**src/rtl/ddr3_port_arbiter.sv**
```systemverilog
// ddr3_port_arbiter: shares one EMIF Avalon-MM port between the VGA frame
// fetcher (m0, read-only, may be urgent) and the HPS/blitter path (m1, r/w).
// Read commands are issued one at a time. Write bursts hold the grant until
// the last beat. A tag FIFO records {requester, beats} for each read, so that
// pipelined read data is returned to the requester that issued the read.
module ddr3_port_arbiter #(
    parameter int ADDR_W    = 27,
    parameter int DATA_W    = 128,
    parameter int BURST_W   = 7,
    parameter int TAG_DEPTH = 8
) (
    input  logic                  clk,
    input  logic                  reset_n,
    input  logic                  init_done,
    input  logic [ADDR_W-1:0]     m0_address,
    input  logic                  m0_read,
    input  logic [BURST_W-1:0]    m0_burstcount,
    input  logic                  m0_urgent,
    output logic                  m0_waitrequest,
    output logic [DATA_W-1:0]     m0_readdata,
    output logic                  m0_readdatavalid,
    input  logic [ADDR_W-1:0]     m1_address,
    input  logic                  m1_read,
    input  logic                  m1_write,
    input  logic [DATA_W-1:0]     m1_writedata,
    input  logic [DATA_W/8-1:0]   m1_byteenable,
    input  logic [BURST_W-1:0]    m1_burstcount,
    output logic                  m1_waitrequest,
    output logic [DATA_W-1:0]     m1_readdata,
    output logic                  m1_readdatavalid,
    output logic [ADDR_W-1:0]     s_address,
    output logic                  s_read,
    output logic                  s_write,
    output logic [DATA_W-1:0]     s_writedata,
    output logic [DATA_W/8-1:0]   s_byteenable,
    output logic [BURST_W-1:0]    s_burstcount,
    input  logic                  s_waitrequest,
    input  logic [DATA_W-1:0]     s_readdata,
    input  logic                  s_readdatavalid
);

    localparam int PTR_W = $clog2(TAG_DEPTH);
    localparam int CNT_W = PTR_W + 1;
    localparam logic [CNT_W-1:0]   TAG_FULL = CNT_W'(TAG_DEPTH);
    localparam logic [BURST_W-1:0] ONE      = BURST_W'(1);

    typedef enum logic [1:0] {IDLE, RD_CMD, WR_BURST} state_t;
    typedef struct packed {
        logic               id;
        logic [BURST_W-1:0] beats;
    } tag_t;

    state_t             state;
    logic               grant;
    logic               last_grant;
    logic [BURST_W-1:0] wr_beats;

    tag_t               tag_mem [TAG_DEPTH];
    logic [PTR_W-1:0]   wr_ptr, rd_ptr;
    logic [CNT_W-1:0]   tag_cnt, tag_cnt_next;
    logic               tag_full;
    logic [BURST_W-1:0] head_done;

    logic               m0_elig, m1_elig, arb_valid, arb_grant;
    logic [BURST_W-1:0] rd_bc;
    logic               tag_push, tag_pop, rd_beat, head_last;
    tag_t               head;

    // A zero burstcount is treated as a single beat.
    function automatic logic [BURST_W-1:0] norm_bc(input logic [BURST_W-1:0] bc);
        return (bc == '0) ? ONE : bc;
    endfunction

    // Arbitration decision, used only in IDLE: urgent VGA first, then round-robin
    always_comb begin
        m0_elig   = m0_read && !tag_full;
        m1_elig   = (m1_read && !tag_full) || m1_write;
        arb_valid = init_done && (m0_elig || m1_elig);
        if (m0_urgent && m0_elig)
            arb_grant = 1'b0;
        else if (m0_elig && m1_elig)
            arb_grant = ~last_grant;
        else
            arb_grant = m1_elig;
    end

    // Tag FIFO push/pop decode. Head beat tracking for read return routing.
    always_comb begin
        rd_bc        = grant ? m1_burstcount : m0_burstcount;
        tag_push     = (state == RD_CMD) && !s_waitrequest;
        head         = tag_mem[rd_ptr];
        rd_beat      = s_readdatavalid && (tag_cnt != '0);
        head_last    = (head_done == head.beats - ONE);
        tag_pop      = rd_beat && head_last;
        tag_cnt_next = tag_cnt + CNT_W'(tag_push) - CNT_W'(tag_pop);
    end

    // EMIF command side is muxed from the granted requester. It is idle in IDLE.
    always_comb begin
        s_address    = '0;
        s_read       = 1'b0;
        s_write      = 1'b0;
        s_writedata  = '0;
        s_byteenable = '0;
        s_burstcount = ONE;
        case (state)
            RD_CMD: begin
                s_read       = 1'b1;
                s_address    = grant ? m1_address : m0_address;
                s_byteenable = '1;
                s_burstcount = rd_bc;
            end
            WR_BURST: begin
                // m1 may insert idle cycles mid-burst; s_write simply follows it
                s_write      = m1_write;
                s_address    = m1_address;
                s_writedata  = m1_writedata;
                s_byteenable = m1_byteenable;
                s_burstcount = m1_burstcount;
            end
            default: ;
        endcase
    end

    // Handshake back to the requesters and read-data fan-out by head tag
    always_comb begin
        m0_waitrequest   = !((state == RD_CMD) && !grant && !s_waitrequest);
        m1_waitrequest   = !(((state == RD_CMD) || (state == WR_BURST)) && grant && !s_waitrequest);
        m0_readdata      = s_readdata;
        m1_readdata      = s_readdata;
        m0_readdatavalid = rd_beat && !head.id;
        m1_readdatavalid = rd_beat && head.id;
    end

    // Command sequencer: arbitrate, issue one read, or hold grant for a write burst
    always_ff @(posedge clk) begin
        if (!reset_n) begin
            state      <= IDLE;
            grant      <= 1'b0;
            last_grant <= 1'b1;
            wr_beats   <= '0;
        end else begin
            case (state)
                IDLE: begin
                    if (arb_valid) begin
                        grant      <= arb_grant;
                        last_grant <= arb_grant;
                        if (arb_grant && m1_write) begin
                            state    <= WR_BURST;
                            wr_beats <= norm_bc(m1_burstcount);
                        end else begin
                            state <= RD_CMD;
                        end
                    end
                end
                RD_CMD: begin
                    if (!s_waitrequest)
                        state <= IDLE;
                end
                WR_BURST: begin
                    if (m1_write && !s_waitrequest) begin
                        if (wr_beats == ONE)
                            state <= IDLE;
                        else
                            wr_beats <= wr_beats - ONE;
                    end
                end
                default: state <= IDLE;
            endcase
        end
    end

    // Tag storage, with no reset. The pointers decide which entries are valid.
    always_ff @(posedge clk) begin
        if (tag_push)
            tag_mem[wr_ptr] <= '{id: grant, beats: norm_bc(rd_bc)};
    end

    // Tag FIFO pointers, occupancy, registered full flag and head beat counter
    always_ff @(posedge clk) begin
        if (!reset_n) begin
            wr_ptr    <= '0;
            rd_ptr    <= '0;
            tag_cnt   <= '0;
            tag_full  <= 1'b0;
            head_done <= '0;
        end else begin
            if (tag_push)
                wr_ptr <= wr_ptr + 1'b1;
            if (rd_beat) begin
                if (head_last) begin
                    rd_ptr    <= rd_ptr + 1'b1;
                    head_done <= '0;
                end else begin
                    head_done <= head_done + ONE;
                end
            end
            tag_cnt  <= tag_cnt_next;
            tag_full <= (tag_cnt_next == TAG_FULL);
        end
    end

endmodule

```
**config.mk**
```make
export PLATFORM = ihp-sg13g2
export DESIGN_NAME = ddr3_port_arbiter
export DESIGN_NICKNAME = d
export VERILOG_FILES = /design/src/rtl/ddr3_port_arbiter.sv
export SDC_FILE = /design/constraint.sdc
export NUM_CORES = 1
export LEC_CHECK = 0
export ABC_AREA = 1
export BUFFER_PORTS_ARGS = -buffer_cell sg13g2_buf_2
export CAP_MARGIN = 5
export CORE_AREA = 18 18 249 252
export DETAILED_ROUTE_END_ITERATION = 10
export DIE_AREA = 0 0 267 270
export MAX_ROUTING_LAYER = Metal4
export PLACE_DENSITY = 0.67
export SYNTH_ARGS = -nofsm -noshare
export SYNTH_HDL_FRONTEND = slang
export SYNTH_SLANG_ARGS = --single-unit
```
**constraint.sdc**
```tcl
create_clock -name clk -period 3 [get_ports clk]
set_input_delay 0.3 -clock clk [delete_from_list [all_inputs] [get_ports clk]]
set_output_delay 0.3 -clock clk [all_outputs]
set_load 0.005 [all_outputs]
```
; ---- Word level (Yosys, flattened, before mapping)
; Memory sizes are Yosys's and may differ from the RTL's. A register that Yosys moved wholly into a read port is not among the register bits.
; Index checks and enable logic that the tools add are counted.
[totals]
ff_bits = 29
latchBits = 0
mem_bits_rw = 64
rom_bits = 0
inputBits = 349
n_memories = 1
[memory_table]
columns = name, words, word_bits, rd, rd_ports_with_merged_regs, write_ports, line
row1 = tag_mem, 8, 8, 1, 1, 1, 58  ; tag_t tag_mem [TAG_DEPTH];
[op_classes]
n_addsub = 7
n_mul = 0
div_mod_pow = 0
n_lt_le_gt_ge = 0
n_eq_ne = 11
shift = 0
mux = 28
bitwise_logic = 1
n_reduce_logical = 34
[ops]
columns = cell, n
row1 = 2-to-1 mux 128 bit, 1
row2 = 2-to-1 mux 7 bit, 8
row3 = case mux 27 bit (2 select lines), 1
row4 = case mux 16 bit (2 select lines), 1
row5 = case mux 7 bit (2 select lines), 2
row6 = 2-to-1 mux 27 bit, 1
row7 = logical AND 1 bit, 16
row8 = logical NOT 7 bit, 2
row9 = subtractor 7 x 1 -> 7 bit (second input constant), 2
row10 = 2-to-1 mux 2 bit, 5
row11 = != test 2 bit (second input constant), 4
row12 = adder 7 x 1 -> 7 bit (second input constant), 1
row13 = == test 7 x 1 -> 1 bit (second input constant), 1
row14 = == test 7 bit, 1
row15 = adder 3 x 1 -> 3 bit (second input constant), 2
row16 = logical NOT 1 bit, 6
row17 = 2-to-1 mux 1 bit, 6
row18 = 2-to-1 mux 3 bit, 2
row19 = case mux 2 bit (3 select lines), 1
row20 = AND reduction 5 bit, 1
row21 = adder 4 x 1 -> 4 bit, 1
row22 = == test 4 bit (second input constant), 1
row23 = != test 2 x 1 -> 1 bit (second input constant), 2
row24 = AND reduction 2 bit, 2
row25 = 9 further kinds, 11

; ---- Depth between registers and ports, before layout
; Gate-level depths: netlist of run 1.
[logic_depth]
ltp_word = 10
ltp_mapped = 24

; ---- Worst setup path before layout of run 1
; No wires, ideal clock.
[synth_path]
path_kind = register to register
startpoint = reg with a tool-made name
endpoint = reg tag_full
setup_ns = 0.122
arrival_ns = 1.771
setup_slack_ns = 1.108
path_stages_with_launch = 20
n_path_buf = 1
path_cell_list = dfrbpq_1 -> buf_16 -> nand2_1 -> nand2_1 -> nand3_1 -> nand2_2 -> nand2_2 -> nor2_2 -> nand3_1 -> nand2_1 -> nand2_2 -> nand2_2 -> nand3_1 -> nor2_2 -> nor2b_1 -> nor2_1 -> xor2_1 -> nor2b_1 -> nand2_1 -> nor2_2
[synth_lines]
columns = element, line
row1 = end signal: assignment, 199  ; tag_full <= (tag_cnt_next == TAG_FULL);
row2 = end: declaration, 61  ; logic tag_full;

==> results by group, run 1 <==
Route
  • Metal4 Wirelength: around 5400 µm
  • Vias: ~8500
  • First-pass DRT Iterations: 5
  • DRC errors left: 0
  • Avg WL per Cell: 47.47 µm
  • DRT antenna net count: 0
  • Wire length on Metal2: approximately 28000 µm
  • Metal3 WL: around 37000 µm
  • Initial DRC count: 520
  • Vias/cell: 5.738
  • Total wire length: between 70000 and 80000 µm

STA
  • Final setup fails: 0
  • Max-fanout violation count: 1
  • Slew margin rel.: approximately three quarters
  • Final Skew: roughly 0.011 ns
  • Max-slew violation count: 0
  • Final Hold Vio Count: 0
  • RSZ-0062 raised after global routing: false
  • Final worst path period need: 2.649 ns
  • Final worst-path cycle share: around 90%
  • TNS Setup: 0 ns
  • Worst slew pin tran: 0.6346 ns
  • Max Freq: between 0.3 and 0.4 GHz

Worst setup path
  • Max incr delay on CP: ~0.32 ns
  • Crit path max fanout: 8
  • Setup CP Type: register to register
  • Critical path, cell by cell: buf_1 > buf_1 > buf_1 > a21oi_1 > o21ai_1 > nand2_1 > nand2_1 > nand2_1 > inv_1 > nand3_1 > nand2b_1 > nand2_1 > nand2_1 > nand2_1 > nor2_2 > nor2b_1 > nor2_1 > nor2b_2 > nand2_2 > nand2_2 > xnor2_1 > nand2_1 > nor2_2
  • CP Data Required Time: 3.17 ns
  • Setup crit start kind: register
  • Most used cell, CP: nand2_1
  • Crit path capture type: register
  • Worst EP arrival: 2.82 ns
  • Slowest-stage cell, CP: dfrbpq_1

GRT
  • First-pass GRT wire length: a little over 90000 µm
  • Vias in the first global route: 8629
  • Total grt overflow: 0
  • Pin count of the biggest net entering global routing: 17
  • Gr usage total: between 10% and 20%
  • Antenna violations before repair: 0

Logic synthesis
  • Syn. warnings: 1
  • Sequential share of the synthesized area: between 30% and 40%
  • Post-Synthesis Cell Area: between 10000 and 15000 µm²
  • Top cells by count, synth: buf_1 (295), nand2_1 (166), nor2b_1 (137), inv_1 (109), o21ai_1 (109)
  • Syn Inst Count: 1190
  • Synth area leader: dfrbpq_1
  • Post-synth top flop: dfrbpq_1
  • Flops & latches, synth: 96
  • Synth top area cells: dfrbpq_1 (34%), buf_1 (16%), nor2b_1 (9.1%)
  • Share of the synthesized area in the top cell type: between 30% and 40%
  • Most common cell in the netlist: buf_1
  • Yosys cell types: 33
  • Synth Area per Inst: 11.49 µm²

Clock network
  • H-tree levels: 4
  • CTS Hold Bufs: 0
  • Clock Tree Buf Depth: 2
  • Cts repair resizes: 0
  • Worst-path clk slew: 0.03 ns
  • Post-CTS setup buffer count: 0
  • Clock Latency Late Sink: about 0.30 ns
  • Clk sinks: 96
  • CTS Buf Count: 17
  • CTS tree: done
  • CTS root buf: buf_8

Floorplanning
  • I/O pin count: ~790
  • CORE AREA: roughly 53000 µm²
  • Die height: 270 µm
  • Die area: between 70000 and 80000 µm²
  • # Taps: 0
  • Initial Util: roughly 26%
  • Chip width: 267 µm
  • Site Rows: 61

Layout
  • Post-layout util: between 30% and 40%
  • Diode count: 0
  • Share of layout cells above drive strength 1: a little under a third
  • FILL cells: ~3700
  • Final net count: between 1500 and 2000
  • Layout Area Growth over Synthesis: 23.59%
  • Area of the multi-input gates: 5888 µm²
  • Final instance area: ~17000 µm²
  • Area taken by flip-flops and latches: ~4700 µm²

Placed design
  • Routability cong.: between 0.9 and 1
  • DP Area: between 15000 and 20000 µm²
  • Dpl hpwl: ~63000 µm
  • PortBufs: 404

Power
  • Pleak: between 2000 and 2500 nW
  • Overall power: 3.901 mW
  • Peak supply drop: 18200 µV
  • Pwr dens: about 230 nW/µm²

Status
  • Failing checks: fanout limit
  • Outcome: complete, but fails checks

Min path
  • Worst Hold Class: input pin to register

Flow run
  • Max-cap check violation count: 0
critical path, delay by kind of cell (launching register included):
family	cells	cell delay [ns]
and+or+nand+nor	16	1.29
buffers and inverters	4	0.64
DFF	1	0.32
AOI/OAI and AO/OA	2	0.15
xor gates and xnor gates	1	0.11
path summary, 6_finish.rpt:
check,startpoint,to,slack [ns],cells past startpoint
setup / recovery,register,tag_full,0.35,23
hold reg to reg,tag_mem[3][1],tag_mem[3][1],0.29,2
hold / removal,m1_write,state[1],0.24,3
setup reg to reg,register,tag_full,0.35,23
per-layer routing:
layer	vias up	global-route usage [%]	share of wire, %
Metal5	-	-	0
Metal3	368	23.15	52
Metal4	0	3.564	7.8
Metal1	4012	-	-
Metal2	4089	23.58	40
cell type report:
| cell class | instances | share of cell area, % |
|---|---|---|
| clock buffer | 17 | 4.433 |
| multi-input combinational | 672 | 34.83 |
| inverter | 113 | 3.746 |
| tie | 96 | 4.122 |
| timing repair buffer | 482 | 25.04 |
| sequential | 96 | 27.82 |
stage by stage:
stage                     hold WS [ns]  setup WS (ns)  instances
after floorplan                 0.2657          1.108       1285
after global placement          0.2789         0.5364       1459
after detailed placement        0.2837         0.4061       1459
after CTS                       0.2320         0.3709       1476
after global routing            0.2517        0.03743       1476
final                           0.2445         0.3514       1476
power by group:
part           internal (mW)  switching, mW  total (mW)
clock network          0.798          0.375        1.18
logic                  0.345          0.478       0.823
registers               1.86         0.0426        1.90
cell families after synthesis:
group / count (synthesis) / synth area share (%)
compound gates: 195 / 13.57
xor+xnor: 11 / 1.167
buf+inv: 421 / 22.51
flops: 96 / 34.39
other cells: 1 / 0.05306
simple gates: 466 / 28.31
cells in the final DEF, fill, tap and decap left out, types with 2 or more instances in the layout:
| master | Yosys | routed |
|---|---|---|
| nand2_2 | 10 | 10 |
| tiehi | 1 | 96 |
| a22oi_1 | 2 | 2 |
| dfrbpq_1 | 96 | 96 |
| buf_2 | 4 | 405 |
| nand3_1 | 35 | 35 |
| buf_16 | 3 | 16 |
| nand2b_1 | 20 | 20 |
| a21oi_1 | 62 | 62 |
| nand4_1 | 4 | 4 |
| nor2b_1 | 137 | 137 |
| nor2_2 | 5 | 5 |
| o21ai_1 | 109 | 109 |
| nor3_1 | 13 | 13 |
| nand2_1 | 166 | 166 |
| and2_1 | 2 | 2 |
| inv_2 | 3 | 3 |
| inv_1 | 109 | 109 |
| buf_1 | 295 | 77 |
| a221oi_1 | 2 | 2 |
| xor2_1 | 3 | 3 |
| nor4_1 | 4 | 4 |
| xnor2_1 | 8 | 8 |
| nor2_1 | 65 | 65 |
| a21o_1 | 20 | 20 |
registers in the layout (all words and copies together), names as in the netlist, named ones only:
signal,count
grant,1
head_done,7
last_grant,1
rd_ptr,3
state,2
tag_cnt,4
tag_full,1
tag_mem,64
wr_beats,7
wr_ptr,3
Power figures use the tool's default switching activity.
==> run 2: changes to the inputs <==
CTS_CLUSTER_SIZE = 4   (was default)
clock period = 2.6 ns   (was 3 ns; I/O delays follow)
==> results by group, run 2 (synthesis gave the netlist of run 1 again) <==
Worst setup path
  • Setup CP Type: register to register
  • Setup crit start kind: register
  • Crit path capture type: register
  • Reg2reg path depth: 20
  • Most used cell, CP: nand2_1
  • Worst EP arrival: about 2.5 ns
  • Max incr delay on CP: about 0.25 ns
  • Slowest-stage cell, CP: dfrbpq_2
  • Critical path, cell by cell: buf_2 > buf_1 > a21oi_1 > o21ai_1 > nand2_1 > nand2_1 > nand2_2 > nor2_2 > nand3_1 > nand2_1 > nand2_2 > nand2_2 > nand3_1 > nor2_2 > nor2b_1 > nor2_1 > xor2_1 > nor2b_1 > nand2_1 > nor2_2
  • Crit path max fanout: 8
  • CP Data Required Time: roughly 2.8 ns

Clock network
  • CTS root buf: buf_8
  • Post-CTS setup buffer count: 0
  • CTS tree: done
  • Clock Tree Buf Depth: 2
  • Clk sinks: 96
  • H-tree levels: 4
  • Clock Latency Late Sink: around 0.3 ns
  • CTS Buf Count: 17
  • Worst-path clk slew: roughly 0.03 ns

Layout
  • Regs by FF count: tag_mem: 64 flops, head_done: 7 flops, wr_beats: 7 flops
  • Post-layout util: about a third
  • Most frequent cells in the layout: buf_2 (410), nand2_1 (166), nor2b_1 (137)
  • Share of layout cells above drive strength 1: 30.36%
  • Most common cell after layout, fill and taps aside: buf_2
  • Layout Area Growth over Synthesis: 23.87%
  • Post-route insts no fill: 1480
  • Max reg flops: 64
  • Final instance area: around 17000 µm²
  • Final net count: roughly 1800
  • Largest Register: tag_mem

Route
  • Vias: about 8600
  • DRC errors left: 0
  • Wire length on Metal2: ~28000 µm
  • First-pass DRT Iterations: 5
  • Total wire length: just over 70000 µm
  • Metal4 Wirelength: between 5000 and 6000 µm
  • Avg WL per Cell: roughly 48 µm
  • Vias/cell: 5.800
  • DRT antenna net count: 0
  • Initial DRC count: 536
  • Metal3 WL: approximately 37000 µm

Status
  • Outcome: complete, but fails checks
  • Failing checks: fanout limit

Power
  • Switching power total: approximately 1.0 mW
  • Pleak: around 2300 nW
  • Clock share of power: 30.3%
  • Power share of the sequential group: 48.7%
  • Overall power: 4.507 mW
  • Peak supply drop: around 9000 µV
  • Combinational share of power: a little over a fifth
  • P_int: approximately 3.5 mW
  • Pwr dens: 266.0 nW/µm²
  • Net Sw Frac: ~23%

GRT
  • Antenna violations before repair: 1
  • Gr usage total: approximately 17%
  • First-pass GRT wire length: 93560 µm
  • Pin count of the biggest net entering global routing: 17
  • Vias in the first global route: ~8700
  • Total grt overflow: 0

STA
  • Slew margin rel.: between 80 and 90%
  • Final setup margin: 0.2768 ns
  • Worst slew pin tran: between 0.4 and 0.5 ns
  • Final Hold Vio Count: 0
  • Max-fanout violation count: 1
  • Final setup fails: 0
  • Final worst-path cycle share: 89.35%
  • Hold slack: 0.1871 ns
  • Max-slew violation count: 0
  • Final Skew: between 0.004 and 0.005 ns
  • Final worst path period need: around 2.3 ns
  • RSZ-0062 raised after global routing: false
  • Max Freq: ~0.43 GHz
  • TNS Setup: 0 ns

Floorplanning
  • CORE AREA: roughly 53000 µm²
  • Die height: about 270 µm
  • # Taps: 0
  • Chip width: between 200 and 300 µm
  • I/O pin count: around 790
  • Site Rows: between 60 and 70
  • Die area: 72090 µm²
  • Initial Util: 25.74%

Placed design
  • Dpl hpwl: about 64000 µm
  • DP Area: around 16000 µm²
  • PortBufs: about 400
  • Routability cong.: 0.8766
  • Worst slack at placement: between 0.2 and 0.25 ns
  • Post-Place Cells: ~1500

Min path
  • Worst Hold Class: input pin to register
  • Hold path depth: 3

Flow run
  • Max-cap check violation count: 0
[run 2: changes by cell type in the layout (fill, tap and decap cells not counted), sizes merged]
cell and change:
antennanp +1, buf +3
[run 2: per-layer routing]
layer / global-route usage [%] / vias to the layer above / share of wire, %
Metal5: - / - / 0
Metal4: 3.480 / 0 / 8.0
Metal3: 23.21 / 411 / 52
Metal1: - / 4020 / -
Metal2: 24.03 / 4153 / 40
[run 2: path summary, 6_finish.rpt]
| path | from | end | slack (ns) |
|---|---|---|---|
| worst max-delay path | register | tag_full | 0.28 |
| worst min-delay path | s_waitrequest | state[0] | 0.19 |
| worst max register to register | register | tag_full | 0.28 |
| worst min register to register | tag_mem[6][4] | tag_mem[6][4] | 0.29 |
[run 2: area by class of cell]
class,count,area (µm²)
sequential,96,4705
clock buffer,17,749.3
timing repair buffer,485,4264
fill,3720,36180
inverter,113,633.2
multi-input combinational,672,5888
antenna,1,5.443
tie,96,696.7
[run 2: power groups by stage]
stage / Sequential (mW) / Combinational (mW) / Clock [mW]
final: 2.20 / 0.945 / 1.37
after global routing: 2.20 / 1.04 / 1.45
after CTS: 2.20 / 0.935 / 1.38
after detailed placement: 2.21 / 0.932 / 0
after global placement: 2.21 / 0.916 / 0
after floorplan: 2.19 / 0.580 / 0
[run 2: worst max-delay path: cells and delay by family, from the launching register on]
kind,cells,cell delay (ns)
buf+inv,2,0.32
simple gates,15,1.31
compound gates,2,0.15
xor+xnor,1,0.16
flops,1,0.25
[run 2: what timing repair did]
| item | in CTS | in global routing |
|---|---|---|
| endpoints found under the setup margin | 0 | 3 |
| gates resized for setup | 0 | 1 |
| hold buffers | 0 | 0 |
==> run 3: changes to the inputs <==
CTS_BUF_LIST = sg13g2_buf_4   (was default)
==> results by group, run 3 (synthesis gave the netlist of run 1 again) <==
Placed design
  • Dpl hpwl: between 60000 and 70000 µm
  • PortBufs: between 400 and 500
  • Worst slack at placement: 0.2379 ns
  • Post-Place Cells: between 1000 and 1500
  • Routability cong.: 0.8766

Power
  • Peak supply drop: between 6000 and 7000 µV
  • Combinational share of power: around 26%
  • Power share of the sequential group: approximately three fifths
  • Net Sw Frac: between 20% and 30%
  • Switching power total: a little over 0.9 mW
  • P_int: 2.773 mW
  • Pwr dens: 224.5 nW/µm²
  • Overall power: 3.690 mW
  • Clock share of power: about 15%
  • Pleak: ~2300 nW

Route
  • First-pass DRT Iterations: 5
  • Vias: ~8500
  • Total wire length: 70340 µm
  • DRT antenna net count: 0
  • Initial DRC count: between 500 and 600
  • Vias/cell: 5.757
  • DRC errors left: 0
  • Avg WL per Cell: roughly 48 µm

GRT
  • Gr usage total: between 10% and 20%
  • GR Util Metal2: between 20% and 30%
  • First-pass GRT wire length: approximately 93000 µm
  • Antenna violations before repair: 1
  • Pin count of the biggest net entering global routing: 17
  • GRT Max-Usage Layer: Metal2
  • Metal4 Resource Use GR: 3.480%
  • Total grt overflow: 0
  • Grt Metal3 use: between 20% and 30%
  • Vias in the first global route: ~8700

Worst setup path
  • Slowest-stage cell, CP: dfrbpq_2
  • Setup crit start kind: register
  • Crit path max fanout: 8
  • CP Data Required Time: ~2.8 ns
  • Max incr delay on CP: between 0.2 and 0.3 ns
  • Setup CP Type: register to register
  • Critical path, cell by cell: buf_2 > buf_1 > nand2b_1 > nand3_1 > nand3_1 > nand2_2 > nand2_2 > nor2_2 > nand3_1 > nand2_1 > nand2_2 > nand2_2 > nand3_1 > nor2_2 > nor2b_1 > nor2_1 > xor2_1 > nor2b_1 > nand2_1 > nor2_2
  • Worst EP arrival: between 2 and 3 ns
  • Crit path capture type: register

Status
  • Outcome: complete, but fails checks
  • Failing checks: fanout limit

Floorplanning
  • Die area: 72090 µm²
  • Site Rows: around 60
  • I/O pin count: between 700 and 800
  • Die height: about 270 µm
  • Chip width: ~270 µm
  • CORE AREA: 53130 µm²
  • Initial Util: about a quarter
  • # Taps: 0

STA
  • Final Skew: roughly 0.015 ns
  • Max-fanout violation count: 1
  • Slew margin rel.: between 80% and 90%
  • TNS Setup: 0 ns
  • Final Hold Vio Count: 0
  • Final setup margin: between 0.2 and 0.3 ns
  • Max Freq: between 0.4 and 0.5 GHz
  • Hold slack: 0.1778 ns
  • Final setup fails: 0
  • Final worst-path cycle share: about nine tenths
  • Final worst path period need: roughly 2.3 ns
  • RSZ-0062 raised after global routing: false
  • Worst slew pin tran: approximately 0.5 ns
  • Max-slew violation count: 0

Clock network
  • H-tree levels: 4
  • CTS Buf Count: 17
  • Clk sinks: 96
  • CTS root buf: buf_4
  • Worst-path clk slew: ~0.050 ns
  • CTS tree: done
  • Clock Latency Late Sink: about 0.31 ns
  • Clock Tree Buf Depth: 2
  • CTS Hold Bufs: 0

Layout
  • Layout Area Growth over Synthesis: 20.20%
  • Largest Register: tag_mem
  • Final net count: roughly 1800
  • FILL cells: approximately 3800
  • Most frequent cells in the layout: buf_2 (411), nand2_1 (166), nor2b_1 (137)
  • Share of layout cells above drive strength 1: slightly above 30%
  • Post-route insts no fill: around 1500
  • Max reg flops: 64
  • Regs by FF count: tag_mem: 64 flops, head_done: 7 flops, wr_beats: 7 flops
  • Most common cell after layout, fill and taps aside: buf_2

Min path
  • Worst Hold Class: input pin to register

Flow run
  • Max-cap check violation count: 0
-- run 3: cell types whose count changed in the layout (fill, tap and decap cells not counted) --
cell	delta
buf_8	-1
buf_2	+1
buf_16	-16
buf_4	+17
buf_1	-1
-- run 3: metal layers --
metal   share of wire (%)  wire, µm
Metal2                 40     28270
Metal3                 52     36640
Metal4                7.7      5426
Metal5                  0         0
-- run 3: path summary, 6_finish.rpt --
kind / startpoint / to / slack, ns / cells past startpoint
worst max-delay path: register / tag_full / 0.28 / 20
worst min-delay path: s_waitrequest / state[0] / 0.18 / 3
worst max register to register: register / tag_full / 0.28 / 20
worst min register to register: tag_mem[6][4] / tag_mem[6][4] / 0.29 / 2
-- run 3: critical path: cells and delay by family (launching register included) --
family	cells	cell delay, ns
buf+inv	2	0.30
simple gates	17	1.45
flops	1	0.27
xor+xnor	1	0.16
-- run 3: layout make-up --
| type | instances | area (µm²) | area share [%] |
|---|---|---|---|
| inverters | 113 | 633.2 | 3.852 |
| clock buffers | 17 | 246.8 | 1.501 |
| multi-input cells | 672 | 5888 | 35.81 |
| diodes | 1 | 5.443 | 0.03311 |
| repair buffers | 485 | 4266 | 25.95 |
| tie cells | 96 | 696.7 | 4.238 |
| flip-flops and latches | 96 | 4705 | 28.62 |
-- run 3: power groups by stage --
| stage | logic [mW] | clock network (mW) | registers, mW |
|---|---|---|---|
| 2_1_floorplan | 0.580 | 0 | 2.19 |
| 3_3_place_gp | 0.916 | 0 | 2.21 |
| 3_5_place_dp | 0.932 | 0 | 2.21 |
| 4_1_cts | 0.936 | 0.570 | 2.19 |
| 5_1_grt | 1.04 | 0.628 | 2.19 |
| 6_report | 0.947 | 0.557 | 2.19 |
-- run 3: stage by stage --
stage	utilization, %	instance area [µm²]
floorplan	-	14370
global route	30.95	16440
CTS	30.93	16430
detailed placement	30.46	16180
global placement	30.46	16180
finish	30.95	16440
-- run 3: repair_timing --
item | 4_1_cts | 5_1_grt
gates resized for setup | 0 | 2
endpoints found under the setup margin | 0 | 4
setup buffers | 0 | 0
